File: src/rtl/cashier_pkg.sv
// Shared definitions for the change dispenser: denomination codes, their
// face values, default widths and the dispenser state encoding.
package cashier_pkg;

    // Default width of a change amount; matches the cashier result bus.
    localparam int CHANGE_WIDTH = 16;

    // Default width of the per-transaction piece counter.
    // The worst case, 59999, breaks into 29 pieces, so 5 bits always suffice.
    localparam int COUNT_WIDTH = 5;

    // Number of physical denominations the hopper can dispense.
    localparam int NUM_DENOMS = 8;

    // Denomination codes, largest face value first.
    // A lower code always means a larger coin or note.
    typedef enum logic [2:0] {
        DEN_10000 = 3'd0,
        DEN_5000  = 3'd1,
        DEN_1000  = 3'd2,
        DEN_500   = 3'd3,
        DEN_100   = 3'd4,
        DEN_50    = 3'd5,
        DEN_10    = 3'd6,
        DEN_1     = 3'd7
    } denom_e;

    // Face value of each denomination, indexed by its code.
    localparam logic [CHANGE_WIDTH-1:0] DENOM_VALUE [0:NUM_DENOMS-1] = '{
        16'd10000,
        16'd5000,
        16'd1000,
        16'd500,
        16'd100,
        16'd50,
        16'd10,
        16'd1
    };

    // Dispenser control states.
    //   IDLE     : waiting for a cashier result
    //   DISPENSE : offering one piece per cycle to the hopper
    //   DONE     : single-cycle completion marker, then back to IDLE
    typedef enum logic [1:0] {
        IDLE     = 2'd0,
        DISPENSE = 2'd1,
        DONE     = 2'd2
    } state_e;

endpackage

File: src/rtl/change_dispenser_if.sv
// Bundle of the cashier result inputs, the hopper handshake and the front
// panel status lines seen by the change dispenser.
// The dispenser sits on the slave side.
// The master side drives the cashier result and the hopper ready, and
// observes everything else.
interface change_dispenser_if
    import cashier_pkg::*;
#(
    parameter int CHANGE_W = CHANGE_WIDTH,
    parameter int CNT_W    = COUNT_WIDTH
);

    // Cashier result: a one-cycle valid pulse carrying paid and change.
    logic                valid;
    logic                paid;
    logic [CHANGE_W-1:0] change;

    // Hopper handshake: one denomination code per accepted transfer.
    logic                coin_ready;
    logic                coin_valid;
    logic [2:0]          coin_denom;

    // Front panel status.
    logic                busy;
    logic                done;
    logic [CNT_W-1:0]    coin_count;
    logic                drop;

    // Cashier and hopper side.
    modport master (
        output valid,
        output paid,
        output change,
        output coin_ready,
        input  coin_valid,
        input  coin_denom,
        input  busy,
        input  done,
        input  coin_count,
        input  drop
    );

    // Dispenser side.
    modport slave (
        input  valid,
        input  paid,
        input  change,
        input  coin_ready,
        output coin_valid,
        output coin_denom,
        output busy,
        output done,
        output coin_count,
        output drop
    );

endinterface

File: src/rtl/denom_select.sv
// Greedy denomination picker.
// It returns the largest denomination whose face value does not exceed the
// remaining amount, along with that value.
// A zero amount yields code 0 with value 0.
// The dispenser never offers a piece in that case, and the decoded denom
// output then reads as zero.
module denom_select
    import cashier_pkg::*;
#(
    parameter int W = CHANGE_WIDTH
) (
    input  logic [W-1:0] remaining,
    output denom_e       code,
    output logic [W-1:0] value
);

    // Priority compare: scan from the smallest denomination up, so the last
    // match that sticks is the largest one that still fits.
    always_comb begin
        // NOTE: both outputs get a default before any conditional assignment,
        // so no path through this block leaves them unassigned and no latch
        // is inferred.
        code  = DEN_10000;
        value = '0;
        for (int i = NUM_DENOMS - 1; i >= 0; i--) begin
            if (remaining >= W'(DENOM_VALUE[i])) begin
                code  = denom_e'(3'(i));
                value = W'(DENOM_VALUE[i]);
            end
        end
    end

endmodule

File: src/rtl/change_dispenser.sv
// Change dispenser.
// It captures a completed cashier transaction and hands the change to a
// coin/note hopper one piece per valid/ready handshake, largest denomination
// first.
// It reports busy, completion, the number of pieces dispensed, and any
// result that arrived while it was still busy.
module change_dispenser
    import cashier_pkg::*;
#(
    parameter int CHANGE_W = CHANGE_WIDTH,
    parameter int CNT_W    = COUNT_WIDTH
) (
    input  logic               i_clk,
    input  logic               i_rst_n,
    change_dispenser_if.slave  bus
);

    // Control state.
    state_e              state_q;
    state_e              state_d;

    // Amount still to be dispensed for the current transaction.
    logic [CHANGE_W-1:0] remaining_q;
    logic [CHANGE_W-1:0] remaining_d;

    // Pieces handed to the hopper so far; held after completion.
    logic [CNT_W-1:0]    count_q;
    logic [CNT_W-1:0]    count_d;

    // Registered status outputs.
    logic                coin_valid_q;
    logic                busy_q;
    logic                done_q;
    logic                drop_q;

    // Greedy pick for the current remaining amount.
    denom_e              sel_code;
    logic [CHANGE_W-1:0] sel_value;

    denom_select #(
        .W (CHANGE_W)
    ) u_denom_select (
        .remaining (remaining_q),
        .code      (sel_code),
        .value     (sel_value)
    );

    // Next-state logic: capture a result, step through pieces, then signal done.
    always_comb begin
        state_d     = state_q;
        remaining_d = remaining_q;
        count_d     = count_q;

        case (state_q)
            IDLE, DONE: begin
                // DONE lasts one cycle.
                // A result arriving in DONE is taken just as it would be in IDLE.
                state_d = IDLE;
                if (bus.valid) begin
                    count_d = '0;
                    if (bus.paid && (bus.change != '0)) begin
                        remaining_d = bus.change;
                        state_d     = DISPENSE;
                    end else begin
                        // Nothing to hand out: complete straight away.
                        state_d = DONE;
                    end
                end
            end

            DISPENSE: begin
                // Incoming results are ignored here.
                // The drop flag records them.
                if (bus.coin_ready) begin
                    // The greedy pick never exceeds the remaining amount,
                    // so this subtraction cannot wrap.
                    remaining_d = remaining_q - sel_value;
                    count_d     = count_q + CNT_W'(1);
                    if (remaining_d == '0) begin
                        state_d = DONE;
                    end
                end
            end

            default: begin
                state_d = IDLE;
            end
        endcase
    end

    // State, amount, counter and status registers.
    // A synchronous reset clears everything, even in mid-transaction.
    always_ff @(posedge i_clk) begin
        // NOTE: sequential state uses non-blocking assignments, so every
        // register here samples values from before this clock edge,
        // independent of statement order.
        if (!i_rst_n) begin
            state_q      <= IDLE;
            remaining_q  <= '0;
            count_q      <= '0;
            coin_valid_q <= 1'b0;
            busy_q       <= 1'b0;
            done_q       <= 1'b0;
            drop_q       <= 1'b0;
        end else begin
            state_q      <= state_d;
            remaining_q  <= remaining_d;
            count_q      <= count_d;
            // Status lines are registered from the next state, so they line
            // up exactly with the state they describe.
            coin_valid_q <= (state_d == DISPENSE);
            busy_q       <= (state_d == DISPENSE);
            done_q       <= (state_d == DONE);
            drop_q       <= bus.valid && (state_q == DISPENSE);
        end
    end

    // The denom output is a plain decode of the remaining register.
    // It therefore only moves after an accept, and reads zero when idle.
    assign bus.coin_denom = sel_code;
    assign bus.coin_valid = coin_valid_q;
    assign bus.busy       = busy_q;
    assign bus.done       = done_q;
    assign bus.coin_count = count_q;
    assign bus.drop       = drop_q;

endmodule

File: src/flat_wrapper.sv
// flat-port wrapper written by rule: the top's interface ports become plain ports
module change_dispenser_flat import cashier_pkg::*;
#(
    parameter int CHANGE_W = CHANGE_WIDTH,
    parameter int CNT_W    = COUNT_WIDTH
)
  (i_clk, i_rst_n, bus_valid, bus_paid, bus_change, bus_coin_ready, bus_coin_valid, bus_coin_denom, bus_busy, bus_done, bus_coin_count, bus_drop);
  change_dispenser_if #(.CHANGE_W(CHANGE_W), .CNT_W(CNT_W)) bus_i ();
  input  logic i_clk;
  input  logic i_rst_n;
  input wire logic [$bits(bus_i.valid)-1:0] bus_valid;
  input wire logic [$bits(bus_i.paid)-1:0] bus_paid;
  input wire logic [$bits(bus_i.change)-1:0] bus_change;
  input wire logic [$bits(bus_i.coin_ready)-1:0] bus_coin_ready;
  output wire logic [$bits(bus_i.coin_valid)-1:0] bus_coin_valid;
  output wire logic [$bits(bus_i.coin_denom)-1:0] bus_coin_denom;
  output wire logic [$bits(bus_i.busy)-1:0] bus_busy;
  output wire logic [$bits(bus_i.done)-1:0] bus_done;
  output wire logic [$bits(bus_i.coin_count)-1:0] bus_coin_count;
  output wire logic [$bits(bus_i.drop)-1:0] bus_drop;
  assign bus_i.valid = bus_valid;
  assign bus_i.paid = bus_paid;
  assign bus_i.change = bus_change;
  assign bus_i.coin_ready = bus_coin_ready;
  assign bus_coin_valid = bus_i.coin_valid;
  assign bus_coin_denom = bus_i.coin_denom;
  assign bus_busy = bus_i.busy;
  assign bus_done = bus_i.done;
  assign bus_coin_count = bus_i.coin_count;
  assign bus_drop = bus_i.drop;
  change_dispenser #(.CHANGE_W(CHANGE_W), .CNT_W(CNT_W)) u_core (.i_clk(i_clk), .i_rst_n(i_rst_n), .bus(bus_i));
endmodule
File: config.mk
export PLATFORM = asap7
export DESIGN_NAME = change_dispenser_flat
export DESIGN_NICKNAME = d
export VERILOG_FILES = /design/src/rtl/cashier_pkg.sv /design/src/rtl/change_dispenser_if.sv /design/src/rtl/denom_select.sv /design/src/rtl/change_dispenser.sv /design/src/flat_wrapper.sv
export SDC_FILE = /design/constraint.sdc
export NUM_CORES = 1
export LEC_CHECK = 0
export BUFFER_PORTS_ARGS = -buffer_cell BUFx2_ASAP7_75t_R
export CORE_UTILIZATION = 45
export CORNER = BC
export CTS_CLUSTER_SIZE = 20
export DETAILED_ROUTE_END_ITERATION = 12
export PLACE_DENSITY = 0.68
export SLEW_MARGIN = 10
export SYNTH_ARGS = -nofsm -noshare
export SYNTH_HDL_FRONTEND = slang
export SYNTH_SLANG_ARGS = --single-unit
File: constraint.sdc
# times in ps, capacitances in fF
create_clock -name i_clk -period 361 [get_ports i_clk]
set_clock_uncertainty 5 [all_clocks]
set_input_delay 36.1 -clock i_clk [delete_from_list [all_inputs] [get_ports i_clk]]
set_output_delay 36.1 -clock i_clk [all_outputs]
set_load 1 [all_outputs]
Yosys cells after proc, flatten, opt, wreduce, memory -nomap -nowiden
Cells that the tools add are included.
{"block": "word_totals", "regBits": 26, "in_bits": 21, "word_cells": 60, "out_inout_bits": 12}
{"block": "classes", "n_reduce_logical": 9, "n_lt_le_gt_ge": 8, "n_mux": 28, "addsub": 2, "n_eq_ne": 7}
{"cell": "16-bit 2-to-1 mux", "count": 10}
{"cell": "16-bit one-hot mux with 2 select lines", "count": 1}
{"cell": "3-bit 2-to-1 mux", "count": 8}
{"cell": "16-bit by 1-bit greater-or-equal comparator with 1-bit output (second input constant)", "count": 1}
{"cell": "16-bit by 10-bit greater-or-equal comparator with 1-bit output (second input constant)", "count": 1}
{"cell": "16-bit by 13-bit greater-or-equal comparator with 1-bit output (second input constant)", "count": 1}
{"cell": "16-bit by 14-bit greater-or-equal comparator with 1-bit output (second input constant)", "count": 1}
{"cell": "16-bit by 4-bit greater-or-equal comparator with 1-bit output (second input constant)", "count": 1}
{"cell": "16-bit by 6-bit greater-or-equal comparator with 1-bit output (second input constant)", "count": 1}
{"cell": "16-bit by 7-bit greater-or-equal comparator with 1-bit output (second input constant)", "count": 1}
{"cell": "16-bit by 9-bit greater-or-equal comparator with 1-bit output (second input constant)", "count": 1}
{"cell": "16-bit logical NOT", "count": 1}
{"cell": "16-bit nonzero test", "count": 1}
{"cell": "16-bit subtractor", "count": 1}
{"cell": "5-bit 2-to-1 mux", "count": 2}
{"cell": "5-bit one-hot mux with 2 select lines", "count": 1}
{"cell": "2-bit 2-to-1 mux", "count": 4}
{"cell": "5-bit by 1-bit adder with 5-bit output (second input constant)", "count": 1}
{"cell": "2-bit by 1-bit equality test with 1-bit output (second input constant)", "count": 2}
{"cell": "2-bit equality test (second input constant)", "count": 2}
{"cell": "2-bit != test (second input constant)", "count": 2}
{"cell": "2-bit one-hot mux with 2 select lines", "count": 1}
{"cell": "4-bit AND reduction", "count": 1}
{"cell": "3-bit AND reduction", "count": 1}
{"cell": "6 further kinds", "count": 7}

Longest topological paths before layout
Gate-level depths: netlist of run 1.
{"block": "logic_depth", "depth_word": 15, "mapped_depth": 14, "mapped_depth_nobuf": 12}

Hierarchy
A second synthesis of run 1 with hierarchy kept.
{"block": "hier_totals", "cells_unflattened": 344, "area_unflattened_um2": 39.381}
{"module": "change_dispenser", "cells_each": 289, "seq_area_each_um2": 6.998, "n_inst": 1, "area_per_inst_um2": 34.059}
{"module": "denom_select", "cells_each": 55, "seq_area_each_um2": 0.000, "n_inst": 1, "area_per_inst_um2": 5.322}

Worst setup path before layout of run 1
No wires, ideal clock.
{"block": "synth_timing", "path_kind": "reg2reg", "from": "register u_core.remaining_q[14]", "to": "register u_core.done_q, in the netlist u_core.bus.done", "period_less_slack_ps": 369.5, "path_stages_with_launch": 14, "arrival_ps": 349.1, "slack_ps": -8.5, "n_path_buf": 1, "cell_sequence": "DFFHQNx1 > AND4x1 > BUFx3 > AND5x1 > NAND2x1 > FAx1 > AOI211x1 > AOI21x1 > AO211x2 > AND3x1 > OA211x2 > OR3x1 > AND5x1 > AO32x1"}
{"block": "synth_between", "elab_chain_len": 15, "elab_cells_between_ends": 22}
{"item": "start: declaration", "line": "change_dispenser.sv:23", "source": "logic [CHANGE_W-1:0] remaining_q;"}
{"item": "start signal: assignment", "line": "change_dispenser.sv:107", "source": "remaining_q <= remaining_d;"}
{"item": "16-bit by 1-bit greater-or-equal comparator with 1-bit output", "line": "denom_select.sv:26", "source": "if (remaining >= W'(DENOM_VALUE[i])) begin"}
{"item": "1-bit 2-to-1 mux", "line": "denom_select.sv:26"}
{"item": "16-bit 2-to-1 mux (7 in series)", "line": "denom_select.sv:26"}
{"item": "16-bit subtractor (*)", "line": "change_dispenser.sv:77", "source": "remaining_d = remaining_q - sel_value;"}
{"item": "16-bit logical NOT (*)", "line": "change_dispenser.sv:79", "source": "if (remaining_d == '0) begin"}
{"item": "2-bit 2-to-1 mux (*)", "line": "change_dispenser.sv:79"}
{"item": "2-bit 2-to-1 mux (*)", "line": "change_dispenser.sv:74", "source": "if (bus.coin_ready) begin"}
{"item": "2-bit one-hot mux with 2 select lines (*)", "line": "change_dispenser.sv:54", "source": "case (state_q)"}
{"item": "2-bit equality test (*)", "line": "change_dispenser.sv:113", "source": "done_q <= (state_d == DONE);"}
{"item": "end signal: assignment", "line": "change_dispenser.sv:113"}
{"item": "end: declaration", "line": "change_dispenser.sv:33", "source": "logic done_q;"}
Mark *: on every way between the ends. The rest lies on a longest branch, timed or not.
A chain may end at the register's enable or synchronous reset.

Worst setup path after layout of run 1
{"block": "layout_timing", "from": "register u_core.remaining_q[4]", "to": "register u_core.done_q, in the netlist u_core.bus.done"}
The elaborated chain is that of the path after synthesis.

==> out/qor.txt, run 1 <==
fraction of layout instances using a drive strength above 1 = 46.45%
Avg Inst Size Synth = 0.1200 sq um
most frequent standard cell in the layout excluding fill and tap cells = BUFx2
ant diodes = 0
synth top area cells = DFFHQNx1 (16%), AND2x2 (6.5%), OA21x2 (4.6%)
min Tclk post-route = 352.6 ps
clock root buffer = BUFx2
wire length reported by the detailed router = 1127 um
CP Data Required Time = 384 ps
share of the synthesized area in the top cell type = 15.76%
sequential cell area in the final layout = 7.013 sq um
wire length of the first global-routing pass = 1742 um
overall die area = 142.4 sq um
starting utilization of the core area = 46.22%
fraction of the yosys area taken by sequential cells = 15.76%
Final Slew Violations = 0
Leakage Power = 32.94 nW
post-synth design cell area = 44.40 sq um
vias after detailed routing = 3,826
quantity of I/O buffers inserted on ports = 32
transition at the pin with the smallest max-transition slack = 85.71 ps
reg2reg start = u_core.remaining_q[4]
Max clock buf depth = 2
average wire per standard cell = 2.343 um
Antenna Nets Post-Route = 0
worst vdd ir = 2.807 mV
Die X-Extent = 11.93 um
total non-filler cell area in the finished layout = 49.51 sq um
Detailed Route Iter0 Violations = 81
total global routing track utilization = 9.638%
type of the worst min-delay path = in2reg
dpl cell area = 48.84 sq um
pin count of the biggest net entering global routing = 26
clk sink count = 24
fill cell count = 547
count of warnings emitted by yosys = 1
Sum Neg Setup Slack = 0 ps
max-capacitance violation count = 0
Async SR Flop Fraction = 0%
CTS clock-pin slew for the worst setup and hold paths = 31 ps
area added between synthesis and finish = 11.53%
clock tree from TritonCTS = done
most frequent cells in the layout = BUFx2 (36), AND2x2 (33), INVx1 (32)
final net count = 432
Max Clk Rate = 2836 MHz
cell type with the highest aggregate area in the netlist = DFFHQNx1
Post-Place Worst Slack = 6.639 ps
worst reg-to-reg path cell count = 13
power density normalized to cell area = 13,790 nW/um^2
sort of element at the start of the critical path = flip-flop
arrival time of data at the critical path endpoint = 376 ps
Avg Vias per Cell = 7.954
crit path setup slack, layout = 8.406 ps
CP max FO = 3
number of standard cells in the final layout excluding fillers = 481
site row count = 36
number of endpoints with negative hold slack in the final report = 0
endpoint of the worst register-to-register path = u_core.bus.done
Vert. Die Dim = 11.93 um
worst relative slew slack = 73.21%
total clock buffers created by CTS = 3
area of the multi-input gates = 33.81 sq um
Core ar. = 96.05 sq um
number of instances in the placed design = 473
number of global-route vias before repair = 3,470
Register-to-Register Setup Slack = 8 ps
gpl congestion = 0.6287
number of instances in the synthesized netlist = 370
nets in the synthesized netlist = 392
Design Power = 0.6828 mW
final core area utilization = 51.55%
hold path endpoint = u_core.bus.drop
clock insertion delay at the later pin of the skew report = 37 ps
Remaining Overflow, GRT = 0
DRC violation count after routing = 0
Setup crit end kind = flip-flop
placed wire-length estimate after detailed placement = 908.8 um
main flop type after synthesis = DFFHQNx1
Detailed Routing Iterations Pass 1 = 4
final setup vio count = 0
portion of the clock cycle consumed by the worst path in the final layout = 97.67%
origin of the worst min-delay path = bus_valid
Unique masters post-synth = 43
register bit count reported by yosys = 24
worst hold slack across all endpoints = 2.977 ps
H-tree levels = 1
status = finished clean
path type of the worst setup path = reg2reg
top-level port count = 33
Min-Delay Path Depth = 2
==> per-layer routing <==
metal,vias up,routed length (um),share of wire (%),GRT usage (%)
M7,-,0,0,0
M6,0,2,0.18,0
M5,2,38,3.4,1.727
M4,36,116,10,2.358
M3,283,549,49,19.90
M2,2055,418,37,22.57
M1,1450,-,-,-
==> synthesized netlist by cell type (7+ instances only) <==
cell type and count:
AND2x2 33, INVx1 32, DFFHQNx1 24, NAND2x1 21, OA21x2 20, AND3x1 18
AO21x1 17, OA211x2 16, AOI21x1 14, NOR2x1 14, OR3x1 14, BUFx2 13
OAI21x1 11, XNOR2x2 11, AND4x1 10, OR4x1 10, AO222x2 8, AOI211x1 8
OR2x2 8, BUFx6f 7
==> state kept, by name, indices dropped and copies added (netlist names) <==
| signal | count |
|---|---|
| u_core.remaining_q | 16 |
| u_core.bus.done | 1 |
| u_core.bus.coin_valid | 1 |
| u_core.bus.drop | 1 |
| u_core.bus.coin_count | 5 |
==> report_power, final <==
group	total (mW)	switching (mW)	internal (mW)
clock	0.0454	0.0305	0.0149
sequential	0.116	0.00554	0.110
combinational	0.521	0.270	0.252
==> timing repair <==
action,in CTS,in global routing
hold buffers,0,0
hold endpoints to repair,0,0
setup buffers,0,4
resized for setup,0,2
setup endpoints to repair,0,1
==> critical path: stages, from the launching register on <==
cell,delay (ps)
DFFHQNx1,49
BUFx3,17
AND3x2,25
OAI21x1,11
OR3x1,27
FAx1,32
AOI211x1,16
AOI21x1,21
AO211x2,26
AND3x2,25
XOR2x2,24
NOR3x1,11
AND5x1,31
AO32x1,22
==> final cells by class <==
cell class                 count  share of cell area [%]
clock buffer                   4                  0.5889
tap                           72                   4.240
timing repair buffer          60                   9.894
multi-input combinational    289                   68.29
sequential                    24                   14.16
inverter                      32                   2.827
==> kinds of logic after synthesis <==
group / Yosys count / synth area share (%)
AOI/OAI and AO/OA: 127 / 37.80
xor gates and xnor gates: 14 / 5.090
adders and majority gates: 3 / 1.051
buffers and inverters: 57 / 8.571
DFF: 24 / 15.76
and+or+nand+nor: 145 / 31.72
==> worst max path at each step <==
stage | end | from | cells past startpoint
4_1_cts | u_core.bus.done | u_core.remaining_q[4] | 12
5_1_grt | u_core.bus.done | u_core.remaining_q[4] | 13
3_3_place_gp | u_core.bus.done | u_core.remaining_q[4] | 12
6_report | u_core.bus.done | u_core.remaining_q[4] | 13
3_5_place_dp | u_core.bus.done | u_core.remaining_q[4] | 12
2_1_floorplan | u_core.bus.done | u_core.remaining_q[15] | 14
(Power assumes the default switching activity.)
==> run 2: changes to the inputs <==
- REMOVE_ABC_BUFFERS: default -> 1
==> run 2 against run 1 <==
Final area is 0.62% lower. Clock power up 7.5%. Sequential power about the same. Wire length is 3.2% lower. Via count decreased by 1.1%. Utilization is 0.32 points lower. Register-to-register slack got worse by 3 ps. Worst hold slack worse by 0.52 ps. Critical path depth decreased by 2. Final cell count fell by 0.21%. Power is 0.93% lower. Critical path type unchanged. Critical endpoint unchanged. Highest routed layer is now M5.
==> out/qor.txt, run 2 (synthesis results as in run 1) <==
Core ar. = 96.05 sq um
vias after detailed routing = 3,784
H-tree levels = 1
Remaining Overflow, GRT = 0
worst relative slew slack = 74.14%
min Tclk post-route = 356.1 ps
portion of the clock cycle consumed by the worst path in the final layout = 98.63%
Leakage Power = 32.64 nW
Worst Setup SP = u_core.remaining_q[6]
CP Data Required Time = 386 ps
wire length of the first global-routing pass = 1675 um
origin of the worst min-delay path = bus_valid
path type of the worst setup path = reg2reg
worst vdd ir = 3.550 mV
transition at the pin with the smallest max-transition slack = 82.74 ps
clk sink count = 24
clock root buffer = BUFx2
average wire per standard cell = 2.273 um
Antenna Nets Post-Route = 0
Die X-Extent = 11.93 um
Detailed Route Iter0 Violations = 92
DRC violation count after routing = 0
Max clock buf depth = 2
Register-to-Register Setup Slack = 5 ps
Largest register FFs = 16
most frequent cells in the layout = BUFx2 (35), AND2x2 (33), INVx1 (32)
fraction of layout instances using a drive strength above 1 = 45.59%
Max Clk Rate = 2809 MHz
quantity of I/O buffers inserted on ports = 32
Post-CTS Hold Buffers = 0
final core area utilization = 51.23%
number of endpoints with negative hold slack in the final report = 0
ant diodes = 0
total global routing track utilization = 9.304%
starting utilization of the core area = 46.22%
Sum Neg Setup Slack = 0 ps
register ranked first by flip-flop count = u_core.remaining_q
placed wire-length estimate after detailed placement = 887.8 um
CP max FO = 11
type of the worst min-delay path = in2reg
CTS clock-pin slew for the worst setup and hold paths = 30 ps
gpl congestion = 0.5830
number of global-route vias before repair = 3,397
Vert. Die Dim = 11.93 um
site row count = 36
power density normalized to cell area = 13,750 nW/um^2
top-level port count = 33
most frequent standard cell in the layout excluding fill and tap cells = BUFx2
area added between synthesis and finish = 10.84%
final setup vio count = 0
clock tree from TritonCTS = done
max-capacitance violation count = 0
clock insertion delay at the later pin of the skew report = 37 ps
overall die area = 142.4 sq um
number of instances in the placed design = 473
pin count of the biggest net entering global routing = 26
Setup crit end kind = flip-flop
Detailed Routing Iterations Pass 1 = 4
reg2reg start = u_core.remaining_q[6]
sort of element at the start of the critical path = flip-flop
status = finished clean
final net count = 431
number of standard cells in the final layout excluding fillers = 480
arrival time of data at the critical path endpoint = 382 ps
Final Slew Violations = 0
Avg Vias per Cell = 7.883
wire length reported by the detailed router = 1091 um
worst hold slack across all endpoints = 2.457 ps
total clock buffers created by CTS = 3
## run 2: cell types whose count changed in the layout (fill, tap and decap cells not counted), sizes merged
cell and delta:
BUF -1
## run 2: area by class of cell
class | instances | area, sq um
Fill cell | 518 | 46.85
Inverter | 32 | 1.400
Clock buffer | 4 | 0.3353
Multi-Input combinational cell | 289 | 33.62
Sequential cell | 24 | 6.998
Timing Repair Buffer | 59 | 4.753
Tap cell | 72 | 2.100
## run 2: per-layer routing
metal  wire length, um  track usage [%]  vias up
M1                   -                -     1448
M2                 394            22.74     2052
M3                 541            19.55      257
M4                 132            1.553       27
M5                  23           0.8934        0
M6                   0                0        0
M7                   0                0        -
## run 2: worst paths after layout
check	to	cells after the start
min	u_core.bus.drop	2
max reg2reg	u_core.bus.done	11
min reg2reg	u_core.bus.coin_count[2]	2
max	u_core.bus.done	11
## run 2: what timing repair did
action                     4_1_cts  5_1_grt
setup buffers                    0        3
hold endpoints to repair         0        0
resized for setup                0        2
setup endpoints to repair        0        1
## run 2: critical path, stage by stage, from the launching register on
cell and delay (ps):
DFFHQNx1 44, BUFx3 24, OR3x1 32, OA211x2 35
AND2x2 25, AO22x2 23, AO221x1 31, NAND2x1 20
OA211x2 28, OA211x2 21, AND5x1 33, AO32x1 22
## run 2: metrics by stage
stage | worst slack (ps) | power (mW) | instance area, sq um
3_3_place_gp | 9.519 | 0.6186 | 48.58
5_1_grt | -0.06042 | 0.6955 | 49.21
2_1_floorplan | -30.41 | 0.5414 | 41.99
6_report | 4.938 | 0.6765 | 49.21
4_1_cts | 8.428 | 0.6670 | 48.92
3_5_place_dp | 9.528 | 0.6206 | 48.58
## run 2: power by group
part | internal (mW) | switching, mW | total (mW)
Combinational | 0.246 | 0.267 | 0.513
Clock | 0.0180 | 0.0308 | 0.0488
Sequential | 0.110 | 0.00449 | 0.115
==> run 3: changes to the inputs <==
- ABC_AREA: default -> 1
==> run 3 against run 2 <==
Highest routed layer unchanged. Register-to-register slack better by 9 ps. Sequential share of layout area is essentially flat. Combinational power fell by 13%. Critical path type unchanged. Die area fell by 1.4%. Worst setup slack better by 8.7 ps. Global-route usage is 1.5 points lower. Critical endpoint is now u_core.bus.coin_valid. First-iteration DRC count down 71%. Power decreased by 11%. Wire length shrank 22%. Via count decreased by 14%. Critical path depth rose by 8. Final area up 0.47%.
==> out/qor.txt, run 3 <==
status = finished clean
final net count = 458
Antenna Nets Post-Route = 0
number of global-route vias before repair = 3,068
Unique masters post-synth = 34
top-level port count = 33
wire length of the first global-routing pass = 1407 um
total clock buffers created by CTS = 3
amount of wire on M3 after detailed routing = 427 um
CTS clock-pin slew for the worst setup and hold paths = 31 ps
number of instances in the synthesized netlist = 384
max-capacitance violation count = 0
worst vdd ir = 2.790 mV
total global routing track utilization = 7.796%
Max clock buf depth = 2
min Tclk post-route = 347.3 ps
crit path setup slack, layout = 13.68 ps
most frequently used cell type in the post-synthesis netlist = INVx1
relative contribution of sequential cells to total power = 19.7%
part of the power in combinational logic = 73.4%
wire length reported by the detailed router = 855 um
clock tree from TritonCTS = done
portion of the clock cycle consumed by the worst path in the final layout = 96.21%
sort of element at the start of the critical path = flip-flop
share of the synthesized area in the top cell type = 16.03%
starting utilization of the core area = 45.95%
path type of the worst setup path = reg2reg
gpl congestion = 0.5525
H-tree levels = 1
Max Clk Rate = 2879 MHz
count of warnings emitted by yosys = 1
fraction of layout instances using a drive strength above 1 = 38.71%
Post-Place Worst Slack = 7.112 ps
Final Slew Violations = 0
Remaining Overflow, GRT = 0
transition at the pin with the smallest max-transition slack = 85.27 ps
WL M2 = 349 um
CP Data Required Time = 386 ps
cell type with the highest aggregate area in the netlist = DFFHQNx1
final setup vio count = 0
number of endpoints with negative hold slack in the final report = 0
Core ar. = 95.00 sq um
quantity of I/O buffers inserted on ports = 32
fraction of the yosys area taken by sequential cells = 16.03%
site row count = 36
synth top area cells = DFFHQNx1 (16%), AOI21x1 (8.0%), OAI21x1 (8.0%)
register ranked first by flip-flop count = u_core.remaining_q
unrepaired setup endpoints after global routing = false
clock root buffer = BUFx2
arrival time of data at the critical path endpoint = 372 ps
clk sink count = 24
average wire per standard cell = 1.690 um
Die X-Extent = 11.85 um
overall die area = 140.4 sq um
Detailed Routing Iterations Pass 1 = 2
top layer reached by signal wires = M5
Detailed Route Iter0 Violations = 27
power density normalized to cell area = 12,240 nW/um^2
Sum Neg Setup Slack = 0 ps
clock insertion delay at the later pin of the skew report = 38 ps
pin count of the biggest net entering global routing = 23
clock network fraction of design power = 6.9%
register bit count reported by yosys = 24
most frequent cells in the layout = INVx1 (52), NAND2x1 (39), NOR2x1 (37)
post-synth design cell area = 43.65 sq um
vias after detailed routing = 3,248
Leakage Power = 32.83 nW
main flop type after synthesis = DFFHQNx1
ant diodes = 0
Async SR Flop Fraction = 0%
most frequent standard cell in the layout excluding fill and tap cells = INVx1
worst relative slew slack = 73.35%
top cells by instance count after synthesis = INVx1 (52), NAND2x1 (39), NOR2x1 (38), AOI21x1 (30), OAI21x1 (30)
Avg Inst Size Synth = 0.1137 sq um
Setup crit end kind = flip-flop
fraction of power spent switching nets = 49.66%
Largest register FFs = 16
Avg Vias per Cell = 6.419
net switching component of the power = 0.3005 mW
placed wire-length estimate after detailed placement = 752.4 um
CP max FO = 5
M4 WL post-DR = 62 um
DRC violation count after routing = 0
type of the worst min-delay path = in2reg
area added between synthesis and finish = 13.26%
Internal Pwr Total = 0.3046 mW
Vert. Die Dim = 11.85 um
## run 3: stage by stage
stage / total power, mW / cells / utilization (%) / hold slack [ps] / cell area, sq um
after global routing: 0.6281 / 506 / 52.04 / 4.112 / 49.44
final: 0.6052 / 506 / 52.04 / 4.435 / 49.44
after CTS: 0.6031 / 503 / 51.69 / 4.411 / 49.11
after detailed placement: 0.5627 / 500 / 51.46 / 41.50 / 48.89
after global placement: 0.5610 / 500 / 51.46 / 42.34 / 48.89
after floorplan: 0.5016 / 371 / - / 31.11 / 42.27
## run 3: logic make-up after synthesis
| logic type | count (synthesis) | share of synthesized area, % |
|---|---|---|
| DFF | 24 | 16.03 |
| xor gates and xnor gates | 15 | 5.511 |
| adders and majority gates | 1 | 0.4676 |
| and+or+nand+nor | 162 | 41.35 |
| buffers and inverters | 76 | 10.05 |
| AOI/OAI and AO/OA | 106 | 26.59 |
## run 3: power groups by stage
stage	Sequential (mW)	Clock, mW	Combinational [mW]
after floorplan	0.128	0	0.373
after global placement	0.123	0	0.438
after detailed placement	0.123	0	0.439
after CTS	0.119	0.0425	0.441
after global routing	0.120	0.0448	0.463
final	0.119	0.0417	0.444
## run 3: final cells by class
class / instances / area (sq um)
multi-input cells: 284 / 32.32
fillers: 541 / 45.56
repair buffers: 60 / 4.782
flip-flops and latches: 24 / 7.013
well taps: 72 / 2.100
inverters: 63 / 3.003
clock buffers: 3 / 0.2187
## run 3: timing repair
item / in CTS / in global routing
setup endpoints to repair: 0 / 2
resized for setup: 0 / 2
hold buffers: 0 / 0
setup buffers: 0 / 3
## run 3: final timing paths
kind                            slack (ps)                  endpoint                      from  depth (start not counted)
worst min register to register          44  u_core.bus.coin_count[0]  u_core.bus.coin_count[0]                          1
worst max-delay path                    14     u_core.bus.coin_valid     u_core.remaining_q[4]                         19
worst min-delay path                     4           u_core.bus.drop                 bus_valid                          2
worst max register to register          14     u_core.bus.coin_valid     u_core.remaining_q[4]                         19
## run 3: metal layers
metal,track usage (%),vias to the layer above
M2,18.47,1756
M4,1.570,18
M3,16.14,143
M5,1.446,0
M7,0,-
M1,-,1331
M6,0,0
## run 3: critical path: stages, from the launching register on
cell	delay, ps
DFFHQNx1	62
NOR2x2	16
BUFx3	21
NAND2x2	11
NOR2x2	11
NAND2x2	13
INVx1	9
NOR2x1	13
AOI21x1	15
OAI21x1	29
NAND2x2	13
NOR2x1	10
NAND2x1	8
OAI21x1	14
XOR2x2	29
NOR3x1	16
NAND2x2	12
NOR2x2	9
AND3x1	14
NOR2x1	7
